`src/rtl/bcd2bin.sv`:
```
// bcd2bin: sequential BCD-to-binary converter (reverse double-dabble).
//
// A packed BCD word is loaded into the upper half of a working register.
// Each CONV cycle shifts the register right by one bit. Then 3 is subtracted
// from every BCD digit that has reached 8 or more. After 4*BCD_CNT steps the
// lower half holds the binary value.
//
// Ports:
//   clk        sole clock, rising edge
//   rst_n      asynchronous active-low reset
//   in_valid   bcd_in holds a word to convert
//   in_ready   converter can accept a word (high in IDLE only)
//   bcd_in     packed digits, digit i in bits [4i+3:4i], digit 0 least significant
//   out_valid  result available (high in DONE only)
//   out_ready  consumer takes the result
//   bin_out    binary result, zero-extended when BIN_WIDTH > 4*BCD_CNT
//   err        an input digit was > 9 (functional only with BCD2BIN_CHECK_EN)
//
// Configuration macro:
//   BCD2BIN_CHECK_EN  enables the digit-range check. A flagged word reports
//                     err=1 with bin_out forced to 0. Latency is unchanged.

module bcd2bin #(
  parameter int BCD_CNT   = 3,
  parameter int BIN_WIDTH = 10
) (
  input  logic                   clk,
  input  logic                   rst_n,
  input  logic                   in_valid,
  output logic                   in_ready,
  input  logic [4*BCD_CNT-1:0]   bcd_in,
  output logic                   out_valid,
  input  logic                   out_ready,
  output logic [BIN_WIDTH-1:0]   bin_out,
  output logic                   err
);

  localparam int W  = 4 * BCD_CNT;
  localparam int CW = $clog2(W);
  localparam logic [CW-1:0] CNT_LAST = CW'(W - 1);
  localparam logic [CW-1:0] CNT_ONE  = CW'(1);

  typedef enum logic [1:0] {
    IDLE = 2'd0,
    CONV = 2'd1,
    DONE = 2'd2
  } state_t;

  state_t                 state_r;
  state_t                 state_s;
  logic [2*W-1:0]         s_r;
  logic [2*W-1:0]         s_step_s;
  logic [CW-1:0]          cnt_r;
  logic                   in_ready_r;
  logic                   out_valid_r;
  logic [BIN_WIDTH-1:0]   bin_out_r;
  logic [BIN_WIDTH-1:0]   bin_res_s;

  // One reverse double-dabble step. Shift right, then correct each bcd digit.
  // After the shift, a digit >= 8 can only come from the bit that the next
  // digit shifted in. That bit is worth 5 in decimal but 8 in binary, so the
  // correction subtracts 3.
  function automatic logic [2*W-1:0] dabble_step(input logic [2*W-1:0] s);
    logic [2*W-1:0] t;
    logic [3:0]     d;
    t = s >> 1;
    for (int i = 0; i < BCD_CNT; i++) begin
      d = t[W + 4*i +: 4];
      t[W + 4*i +: 4] = (d >= 4'd8) ? (d - 4'd3) : d;
    end
    return t;
  endfunction

  // Fit the W-bit bin part to BIN_WIDTH. Wider outputs are zero-extended.
  // Narrower outputs keep the low bits.
  function automatic logic [BIN_WIDTH-1:0] fit_bin(input logic [W-1:0] b);
    logic [BIN_WIDTH+W-1:0] t;
    t = {{BIN_WIDTH{1'b0}}, b};
    return t[BIN_WIDTH-1:0];
  endfunction

`ifdef BCD2BIN_CHECK_EN
  logic err_flag_r;
  logic err_r;

  // Digit-range check: the word is flagged if any nibble is greater than 9.
  function automatic logic digit_err(input logic [W-1:0] bcd);
    logic e;
    e = 1'b0;
    for (int i = 0; i < BCD_CNT; i++) begin
      e = e | (bcd[4*i +: 4] > 4'd9);
    end
    return e;
  endfunction
`endif

  // Next-state decode.
  always_comb begin
    state_s = state_r;
    case (state_r)
      IDLE: if (in_valid && in_ready_r) state_s = CONV; else state_s = IDLE;
      CONV: if (cnt_r == CNT_LAST)      state_s = DONE; else state_s = CONV;
      DONE: if (out_ready)              state_s = IDLE; else state_s = DONE;
      default:                          state_s = IDLE;
    endcase
  end

  // Compute the next shift step, and the result the final step will produce.
  always_comb begin
    s_step_s = dabble_step(s_r);
`ifdef BCD2BIN_CHECK_EN
    if (err_flag_r) bin_res_s = {BIN_WIDTH{1'b0}};
    else            bin_res_s = fit_bin(s_step_s[W-1:0]);
`else
    bin_res_s = fit_bin(s_step_s[W-1:0]);
`endif
  end

  // State register.
  always_ff @(posedge clk or negedge rst_n) begin
    if (!rst_n) state_r <= IDLE;
    else        state_r <= state_s;
  end

  // Working register and step counter: load on acceptance, shift in CONV.
  always_ff @(posedge clk or negedge rst_n) begin
    if (!rst_n) begin
      s_r   <= {(2*W){1'b0}};
      cnt_r <= {CW{1'b0}};
    end else begin
      case (state_r)
        IDLE: begin
          if (in_valid && in_ready_r) begin
            s_r   <= {bcd_in, {W{1'b0}}};
            cnt_r <= {CW{1'b0}};
          end
        end
        CONV: begin
          s_r <= s_step_s;
          if (cnt_r != CNT_LAST) cnt_r <= cnt_r + CNT_ONE;
        end
        DONE:    s_r <= s_r;
        default: s_r <= s_r;
      endcase
    end
  end

`ifdef BCD2BIN_CHECK_EN
  // Digit-check flag: capture at acceptance, report while in DONE.
  always_ff @(posedge clk or negedge rst_n) begin
    if (!rst_n) begin
      err_flag_r <= 1'b0;
      err_r      <= 1'b0;
    end else begin
      if (state_r == IDLE && in_valid && in_ready_r) err_flag_r <= digit_err(bcd_in);
      if (state_r == CONV && state_s == DONE) err_r <= err_flag_r;
      else if (state_s != DONE)               err_r <= 1'b0;
    end
  end
  assign err = err_r;
`else
  assign err = 1'b0;
`endif

  // Registered handshake and result outputs. in_ready and out_valid follow
  // the next state, so they are decodes of the state register one cycle on.
  always_ff @(posedge clk or negedge rst_n) begin
    if (!rst_n) begin
      in_ready_r  <= 1'b1;
      out_valid_r <= 1'b0;
      bin_out_r   <= {BIN_WIDTH{1'b0}};
    end else begin
      in_ready_r  <= (state_s == IDLE);
      out_valid_r <= (state_s == DONE);
      if (state_r == CONV && state_s == DONE) bin_out_r <= bin_res_s;
      else if (state_s != DONE)               bin_out_r <= {BIN_WIDTH{1'b0}};
    end
  end

  assign in_ready  = in_ready_r;
  assign out_valid = out_valid_r;
  assign bin_out   = bin_out_r;

endmodule

```
`config.mk`:
```
export PLATFORM = ihp-sg13g2
export DESIGN_NAME = bcd2bin
export DESIGN_NICKNAME = d
export VERILOG_FILES = /design/src/rtl/bcd2bin.sv
export SDC_FILE = /design/constraint.sdc
export NUM_CORES = 1
export LEC_CHECK = 0
export BUFFER_PORTS_ARGS = -buffer_cell sg13g2_buf_2
export CORE_ASPECT_RATIO = 1.1
export CORE_MARGIN = 22
export CORE_UTILIZATION = 30
export DETAILED_ROUTE_END_ITERATION = 6
export PLACE_DENSITY = 0.47
export SYNTH_ARGS = -nofsm -noshare
export SYNTH_HDL_FRONTEND = slang
export SYNTH_SLANG_ARGS = --single-unit
```
`constraint.sdc`:
```
create_clock -name clk -period 2.3 [get_ports clk]
set_input_delay 0.23 -clock clk [delete_from_list [all_inputs] [get_ports clk]]
set_output_delay 0.23 -clock clk [all_outputs]
set_load 0.02 [all_outputs]
```
==> impl_results.md, run 1 <==
* Max_cap viols at 0
* Number of global-route vias before repair at 1602
* Syn nets at 206
* Final clock skew at 0.004882 ns
* Vias per cell at 6.320
* Die area at 22650 µm²
* CP startpoint kind: flip-flop
* CP max FO at 8
* Core area at around 11000 µm²
* Pin count of the biggest net entering global routing at 9
* Clock transition at path regs at 0.04 ns
* Slew Viols, Final at 0
* Max Clk Rate at 795.2 MHz
* Final Hold Fails at 0
* Ratio of cells with drive above 1 in the final layout at 17.32%
* Tot GR Track Use at under 10%
* Area delta synth->final at 10.99%
* Largest area contributor in the netlist: dfrbpq_1
* Remaining DRCs at 0
* Simple logic cell fraction of the synthesized area at between 10% and 20%
* IO Count at 29
* Post-Syn Area at 3400 µm²
* Max-fanout violation count at 0
* Inserted Clock Buffers at 9
* Post-CTS setup buffer count at 0
* Setup ws final at 1.042 ns
* Buffers on Ports at 27
* Die width at 145.5 µm
* Pwr Density at 579.7 nW/µm²
* Total detailed-routing wirelength at 6383 µm
* Period minus WS final at 1.258 ns
* Synth cell types at 25
* Cells after Synth at 190
* Root Driver: buf_4
* Mux cell area share after synthesis at 5.871%
* Synth warnings at 1
* Post-synthesis compound-gate area fraction at 14.02%
* Hold crit path type: primary input to flip-flop
* Nets@finish at 249
* Number of synthesized register bits at 40
* Hold buffers post-CTS at 0
* Pleak at 0.4693 µW
* Unrepaired setup endpoints after global routing: no
* Cts repair resizes at 0
* CP max stage delay at 0.29 ns
* Post-Route Setup TNS at 0 ns
* Commonest non-fill, non-tap cell in the layout: dfrbpq_1
* VDD IR max at 10240 µV
* Total number of vias at 1460
* Post-route ant nets at 0
* Core Rows at 29
* Buffer depth of the longest clock path at 2
* Initial core utilization at a little under a third
* Largest family of logic cells by synthesized area: compound AO/OA/AOI/OAI gates
* CP required at around 2.4 ns
* Pre-CTS setup slack at approximately 1.1 ns
* GP Congestion at 0.4919
* WP data arrival at 1.36 ns
* Global-route wire length before repair at 10180 µm
* Endpoints failing setup at 0
* Detailed Routing Iterations Pass 1 at 4
* Most frequent cells in the layout: 40 x dfrbpq_1, 32 x nand2_1, 28 x buf_2
* Skew-Pair Late Insertion Delay at between 0.2 and 0.25 ns
* XOR/XNOR Fraction of Synth Area at under 10%
* CTS tree: done
* Die height at 155.7 µm
* Total grt overflow at 0
* Initial antenna violation count at 0
* Cell with the biggest individual delay on the critical path: nand2b_1
* Synth top area share at 57.64%
* CTS H-Tree Depth at 3
* Critical-path cell list: nand2b_1, nor3_2, buf_1, a22oi_1, inv_1
* # Taps at 0
* Number of DRC markers in iteration 0 at 56
* DP HPWL at 4690 µm
* Diodes inserted at 0
* Mapped Avg Cell Area at 17.90 µm²
* WS Path Type: flip-flop to flip-flop
* Critical Path Sink Type: flip-flop
* Period utilization at ~55%
* Synth top area cells: dfrbpq_1 58%, nand2_1 6.8%, mux2_1 5.9%
* Avg WL per Cell at about 28 µm
* Status: finished, final reports clean
* Total clock sinks at 40
* Part of the Yosys area used for sequential elements at 57.64%
* Worst rel slew slack at 82.72%
* Tightest Pin Transition at 0.4332 ns
* Fill cells at 744
power by group:
group	switching (µW)	internal [µW]
Combinational	296	236
Clock	153	143
Sequential	113	1240
Total	563	1620
critical path, delay by kind of cell (launching register included):
family / cells / cell delay [ns]
compound gates: 1 / 0.10
buf+inv: 2 / 0.27
flops: 1 / 0.27
simple gates: 2 / 0.50
Yosys cell counts:
| cell | number |
|---|---|
| nand2_1 | 32 |
| a22oi_1 | 12 |
| a21oi_1 | 8 |
| tielo | 1 |
| buf_2 | 5 |
| xnor2_1 | 2 |
| inv_1 | 17 |
| nor2_1 | 9 |
| dfrbpq_1 | 40 |
| nor4_1 | 3 |
| nand3_1 | 4 |
| buf_1 | 3 |
| a221oi_1 | 2 |
| mux2_1 | 11 |
| buf_4 | 2 |
| xor2_1 | 3 |
| o21ai_1 | 20 |
| nand2b_2 | 1 |
| buf_8 | 1 |
| nor3_2 | 1 |
| nor2_2 | 1 |
| nor3_1 | 2 |
| nand2b_1 | 4 |
| or2_1 | 1 |
| a21o_1 | 5 |
area by class of cell:
cell class	instances	area (µm²)	share of cell area [%]
multi-input cells	121	1221	32.36
clock buffers	9	130.6	3.462
tie cells	1	7.258	0.1923
inverters	17	92.53	2.452
repair buffers	43	362.9	9.615
flip-flops and latches	40	1960	51.92
registers in the layout (all words and copies together), names as in the netlist:
name	cells
in_ready	1
state_r	1
cnt_r	4
s_r	23
out_valid	1
bin_out	10
metal layers:
metal	vias up	routed length, µm	global-route usage, %
Metal2	695	3340	9.551
Metal5	-	0	0
Metal3	9	3018	7.100
Metal1	756	-	-
Metal4	0	24	0
stage by stage:
| step | std cells | area, µm² | power [µW] | utilization, % | hold slack [ns] |
|---|---|---|---|---|---|
| 2_1_floorplan | 190 | 3400 | 1762 | - | 0.2623 |
| 3_3_place_gp | 222 | 3643 | 1910 | 32.82 | 0.2805 |
| 3_5_place_dp | 222 | 3643 | 1904 | 32.82 | 0.2779 |
| 4_1_cts | 231 | 3774 | 2203 | 33.99 | 0.1666 |
| 5_1_grt | 231 | 3774 | 2309 | 33.99 | 0.1555 |
| 6_report | 231 | 3774 | 2188 | 33.99 | 0.1736 |
kinds of logic (layout without fill, tap and decap cells):
family	after synthesis	in the layout
compound gates	47	47
xor+xnor	5	5
buf+inv	28	69
flops	40	40
mux	11	11
other cells	1	1
simple gates	58	58
final timing paths:
check                             endpoint  cells after the start  slack (ns)        from
worst min register to register     s_r[12]                      2        0.29     s_r[12]
worst min-delay path               s_r[23]                      3        0.17  bcd_in[11]
max in group asynchronous       bin_out[3]                      3        1.62       rst_n
worst max-delay path            bin_out[8]                      5        1.04  state_r[0]
worst max register to register  bin_out[8]                      5        1.04  state_r[0]
min in group asynchronous       state_r[0]                      1        0.26       rst_n
(Power assumes the default switching activity.)
==> run 2, diff against run 1 <==
Settings changed: PLACE_DENSITY 0.47 to 0.49.
Clock period 2.3 ns to 1 ns, I/O delays scaled along.
==> impl_results.md, run 2 (synthesis results as in run 1) <==
* Die height at 155.7 µm
* Initial antenna violation count at 0
* Inst Count DP at 235
* Unrepaired setup endpoints after global routing: yes
* Final Total Pwr at around 5200 µW
* GP Congestion at 0.4937
* Skew-Pair Late Insertion Delay at 0.22 ns
* Status: finished, final reports clean
* Slew Viols, Final at 0
* Total detailed-routing wirelength at 6387 µm
* Metal4 WL post-DR at 72 µm
* Hold buffers post-CTS at 0
* WHS at roughly 0.036 ns
* Number of global-route vias before repair at ~1600
* Period utilization at a little over 90%
* CP top delay family: buffers and inverters
* Most flop-heavy register: s_r
* Period minus WS final at about 0.94 ns
* Critical Path Sink Type: flip-flop
* Vias per cell at 5.955
* CP required at 1.11 ns
* Uppermost layer routed: Metal4
* Worst rel slew slack at 90.50%
* Root Driver: buf_4
* Number of DRC markers in iteration 0 at 44
* Max-fanout violation count at 0
* Remaining DRCs at 0
* Final core occ at 35.61%
* Critical-path cell list: nand2b_1, buf_4, buf_1, mux2_1
* Clock transition at path regs at ~0.04 ns
* Diodes inserted at 0
* Die width at 145.5 µm
* WP data arrival at between 1 and 1.5 ns
* Non-Filler Instances at 244
* Metal2 wire length at 3317 µm
* # Taps at 0
* Avg WL per Cell at ~26 µm
* DP HPWL at 4919 µm
* CP max FO at 8
* Global-route wire length before repair at 10370 µm
* Tightest Pin Transition at 0.2383 ns
* Total number of vias at 1453
* Endpoints failing setup at 0
* Cts repair resizes at 0
* Total grt overflow at 0
* Die area at 22650 µm²
* Post-route ant nets at 0
* IO Count at 29
* Buffers on Ports at 27
* Detailed Routing Iterations Pass 1 at 4
* Core Rows at 29
* CTS tree: done
* Hold crit path type: primary input to flip-flop
* Max Clk Rate at 1069 MHz
* Pwr Density at 1313 nW/µm²
* Ratio of cells with drive above 1 in the final layout at 22.13%
* Worst path bufs/invs at 2
* Most frequent cells in the layout: 40 x dfrbpq_1, 35 x buf_2, 32 x nand2_1
* WS Path Type: flip-flop to flip-flop
* Total clock sinks at 40
* Pleak at 0.4571 µW
* Post-CTS setup buffer count at 0
* VDD IR max at 9581 µV
* Fin area at 3954 µm²
* Core area at 11100 µm²
* Nets@finish at 262
* Final Hold Fails at 0
* CTS H-Tree Depth at 3
* Pin count of the biggest net entering global routing at 9
* Buffer depth of the longest clock path at 2
* Commonest non-fill, non-tap cell in the layout: dfrbpq_1
* CP startpoint kind: flip-flop
* Post-DP Area at 3801 µm²
* Max_cap viols at 0
* Tot GR Track Use at 4.173%
* Max FFs per register at 23
* CP max stage delay at 0.23 ns
* Inserted Clock Buffers at 9
* DR WL Metal3 at 2997 µm
* Final clock skew at 0.005735 ns
* Area delta synth->final at 16.28%
* Initial core utilization at 30.63%
* Cell with the biggest individual delay on the critical path: dfrbpq_1
run 2: path summary, 6_finish.rpt:
kind                            start  slack, ns    endpoint  depth (start not counted)
min reg2reg                   s_r[11]       0.29     s_r[10]                          2
min                        bcd_in[11]       0.04     s_r[23]                          3
min in group asynchronous       rst_n       0.14     s_r[22]                          1
max reg2reg                 out_valid       0.06     s_r[21]                          4
max in group asynchronous       rst_n       0.50  bin_out[6]                          3
max                         out_valid       0.06     s_r[21]                          4
run 2: final cells by class:
cell class / instances / area [µm²]
clock buffer: 9 / 130.6
tie: 1 / 7.258
sequential: 40 / 1960
timing repair buffer: 56 / 533.4
multi-input combinational: 121 / 1230
inverter: 17 / 92.53
fill: 745 / 7149
run 2: stage by stage:
step / TNS [ns] / setup WS (ns)
final: 0 / 0.06412
after global routing: -0.0006628 / -0.0006628
after CTS: 0 / 0.03583
after detailed placement: 0 / 0.05544
after global placement: 0 / 0.06581
after floorplan: 0 / 0.04565
run 2: worst min-delay path, cell delays in order:
cell and delay (ns):
buf_2 0.06, nand2_1 0.03, a21oi_1 0.04
run 2: layer usage:
metal	global-route usage (%)	up-vias
Metal1	-	779
Metal2	10.05	659
Metal3	7.023	15
Metal4	0	0
Metal5	0	-
run 2: where the power goes:
part	total [µW]	switching [µW]	internal, µW
logic	1380	691	693
registers	3120	254	2860
clock network	689	359	330
total	5190	1300	3890
==> run 3, diff against run 2 <==
Settings changed: HOLD_SLACK_MARGIN set to 0.15, RECOVER_POWER set to 25.
==> impl_results.md, run 3 (synthesis results as in run 1) <==
* Max_cap viols at 0
* WS Path Type: flip-flop to flip-flop
* Worst path bufs/invs at 2
* WP data arrival at between 1 and 1.5 ns
* Hold Path Depth at 4
* Total clock sinks at 40
* Final clock skew at slightly below 0.006 ns
* Worst r2r src: out_valid
* Pwr Density at 1258 nW/µm²
* Initial core utilization at a little over 30%
* Register-to-Register Path Depth at 4
* Total detailed-routing wirelength at between 6000 and 7000 µm
* Final Total Pwr at about 5200 µW
* Post-CTS setup buffer count at 0
* Fin area at between 4000 and 5000 µm²
* # Taps at 0
* Top Usage Layer GRT: Metal2
* Commonest non-fill, non-tap cell in the layout: dfrbpq_1
* Hold Path Sink: out_valid
* Endpoints failing setup at 0
* Pleak at 0.4490 µW
* VDD IR max at 10560 µV
* Most frequent cells in the layout: 40 x dfrbpq_1, 32 x nand2_1, 28 x buf_1
* Die height at between 150 and 200 µm
* IO Count at 29
* CP max stage delay at 0.23 ns
* Most flop-heavy register: s_r
* Metal4 Resource Use GR at 0%
* Skew-Pair Late Insertion Delay at 0.22 ns
* Metal2 Use GR at approximately a tenth
* Initial antenna violation count at 0
* CP required at 1.11 ns
* Slew Viols, Final at 0
* Total number of vias at 1505
* Buffers on Ports at 27
* Max-fanout violation count at 0
* Diodes inserted at 0
* Min-Delay Startpoint: out_ready
* Die area at 22650 µm²
* Number of global-route vias before repair at 1683
* Detailed Routing Iterations Pass 1 at 5
* Core Rows at 29
* CP max FO at 8
* Max Clk Rate at 1070 MHz
* Max FFs per register at 23
* Inserted Clock Buffers at 9
* DP HPWL at 4919 µm
* Vias per cell at about 5.9
* Worst rel slew slack at 89.98%
* CP top delay family: buffers and inverters
* FF-to-FF End: s_r[21]
* Hold crit path type: primary input to flip-flop
* Core area at 11100 µm²
* Die width at about 150 µm
* CP startpoint kind: flip-flop
* Final Hold Fails at 0
* Tot GR Track Use at 4.258%
* Post-route ant nets at 0
* Root Driver: buf_4
* Global Route Metal3 Usage at 7.177%
* CTS tree: done
* Ratio of cells with drive above 1 in the final layout at 16.34%
* Area delta synth->final at 21.88%
* Critical-path cell list: nand2b_1, buf_4, buf_1, mux2_1
* Cell with the biggest individual delay on the critical path: dfrbpq_1
* Remaining DRCs at 0
* Pin count of the biggest net entering global routing at 9
* Total grt overflow at 0
* Register-to-register setup slack at 0.07 ns
* Post-DP Area at 3801 µm²
* Number of DRC markers in iteration 0 at 68
* Avg WL per Cell at 25.17 µm
* Unrepaired setup endpoints after global routing: yes
* Period utilization at 93.50%
* Period minus WS final at 0.9350 ns
* Clock transition at path regs at 0.04 ns
* Buffer depth of the longest clock path at 2
* GP Congestion at 0.4937
* Nets@finish at 275
* CTS H-Tree Depth at 3
* Critical Path Sink Type: flip-flop
* Status: finished, final reports clean
* Global-route wire length before repair at 10650 µm
* Tightest Pin Transition at between 0.2 and 0.3 ns
==> run 3: metrics by stage <==
step           hold WS (ns)  util [%]  setup slack, ns  cells  setup TNS (ns)
2_1_floorplan        0.1970         -          0.04565    190               0
5_1_grt              0.1953     37.33       -0.0006628    257      -0.0006628
3_3_place_gp         0.2682     34.11          0.06581    233               0
3_5_place_dp         0.2730     34.24          0.05544    235               0
4_1_cts              0.2370     37.33          0.03583    257               0
6_report             0.2114     37.33          0.06501    257               0
==> run 3: worst reg2reg max path, stage delays in order (launching register included) <==
cell and delay, ns:
dfrbpq_1 0.23, nand2b_1 0.13, buf_4 0.14, buf_1 0.14
mux2_1 0.18
==> run 3: routing by layer <==
metal	wire length, µm	vias up
Metal5	0	-
Metal4	91	0
Metal3	3053	13
Metal2	3323	686
Metal1	-	806
==> run 3: repair_timing <==
action | CTS | global route
setup endpoints to repair | 0 | 26
endpoints found under the hold margin | 15 | 0
gates resized for setup | 0 | 7
hold buffers | 13 | 0
==> run 3: worst max path at each step <==
stage / to / slack [ns] / depth (start not counted) / start
3_5_place_dp: s_r[21] / 0.06 / 4 / out_valid
5_1_grt: s_r[5] / -0.0007 / 6 / out_valid
6_report: s_r[21] / 0.07 / 4 / out_valid
2_1_floorplan: s_r[14] / 0.05 / 7 / out_valid
4_1_cts: s_r[5] / 0.04 / 5 / out_valid
3_3_place_gp: s_r[21] / 0.07 / 4 / out_valid
==> run 3: where the power goes <==
part,internal (µW),switching [µW]
clock,330,358
sequential,2860,254
combinational,713,695
==> run 3: final cells by class <==
type | instances | area [µm²]
Clock buffer | 9 | 130.6
Timing Repair Buffer | 69 | 723.9
Inverter | 17 | 92.53
Fill cell | 734 | 6958
Tie cell | 1 | 7.258
Multi-Input combinational cell | 121 | 1230
Sequential cell | 40 | 1960
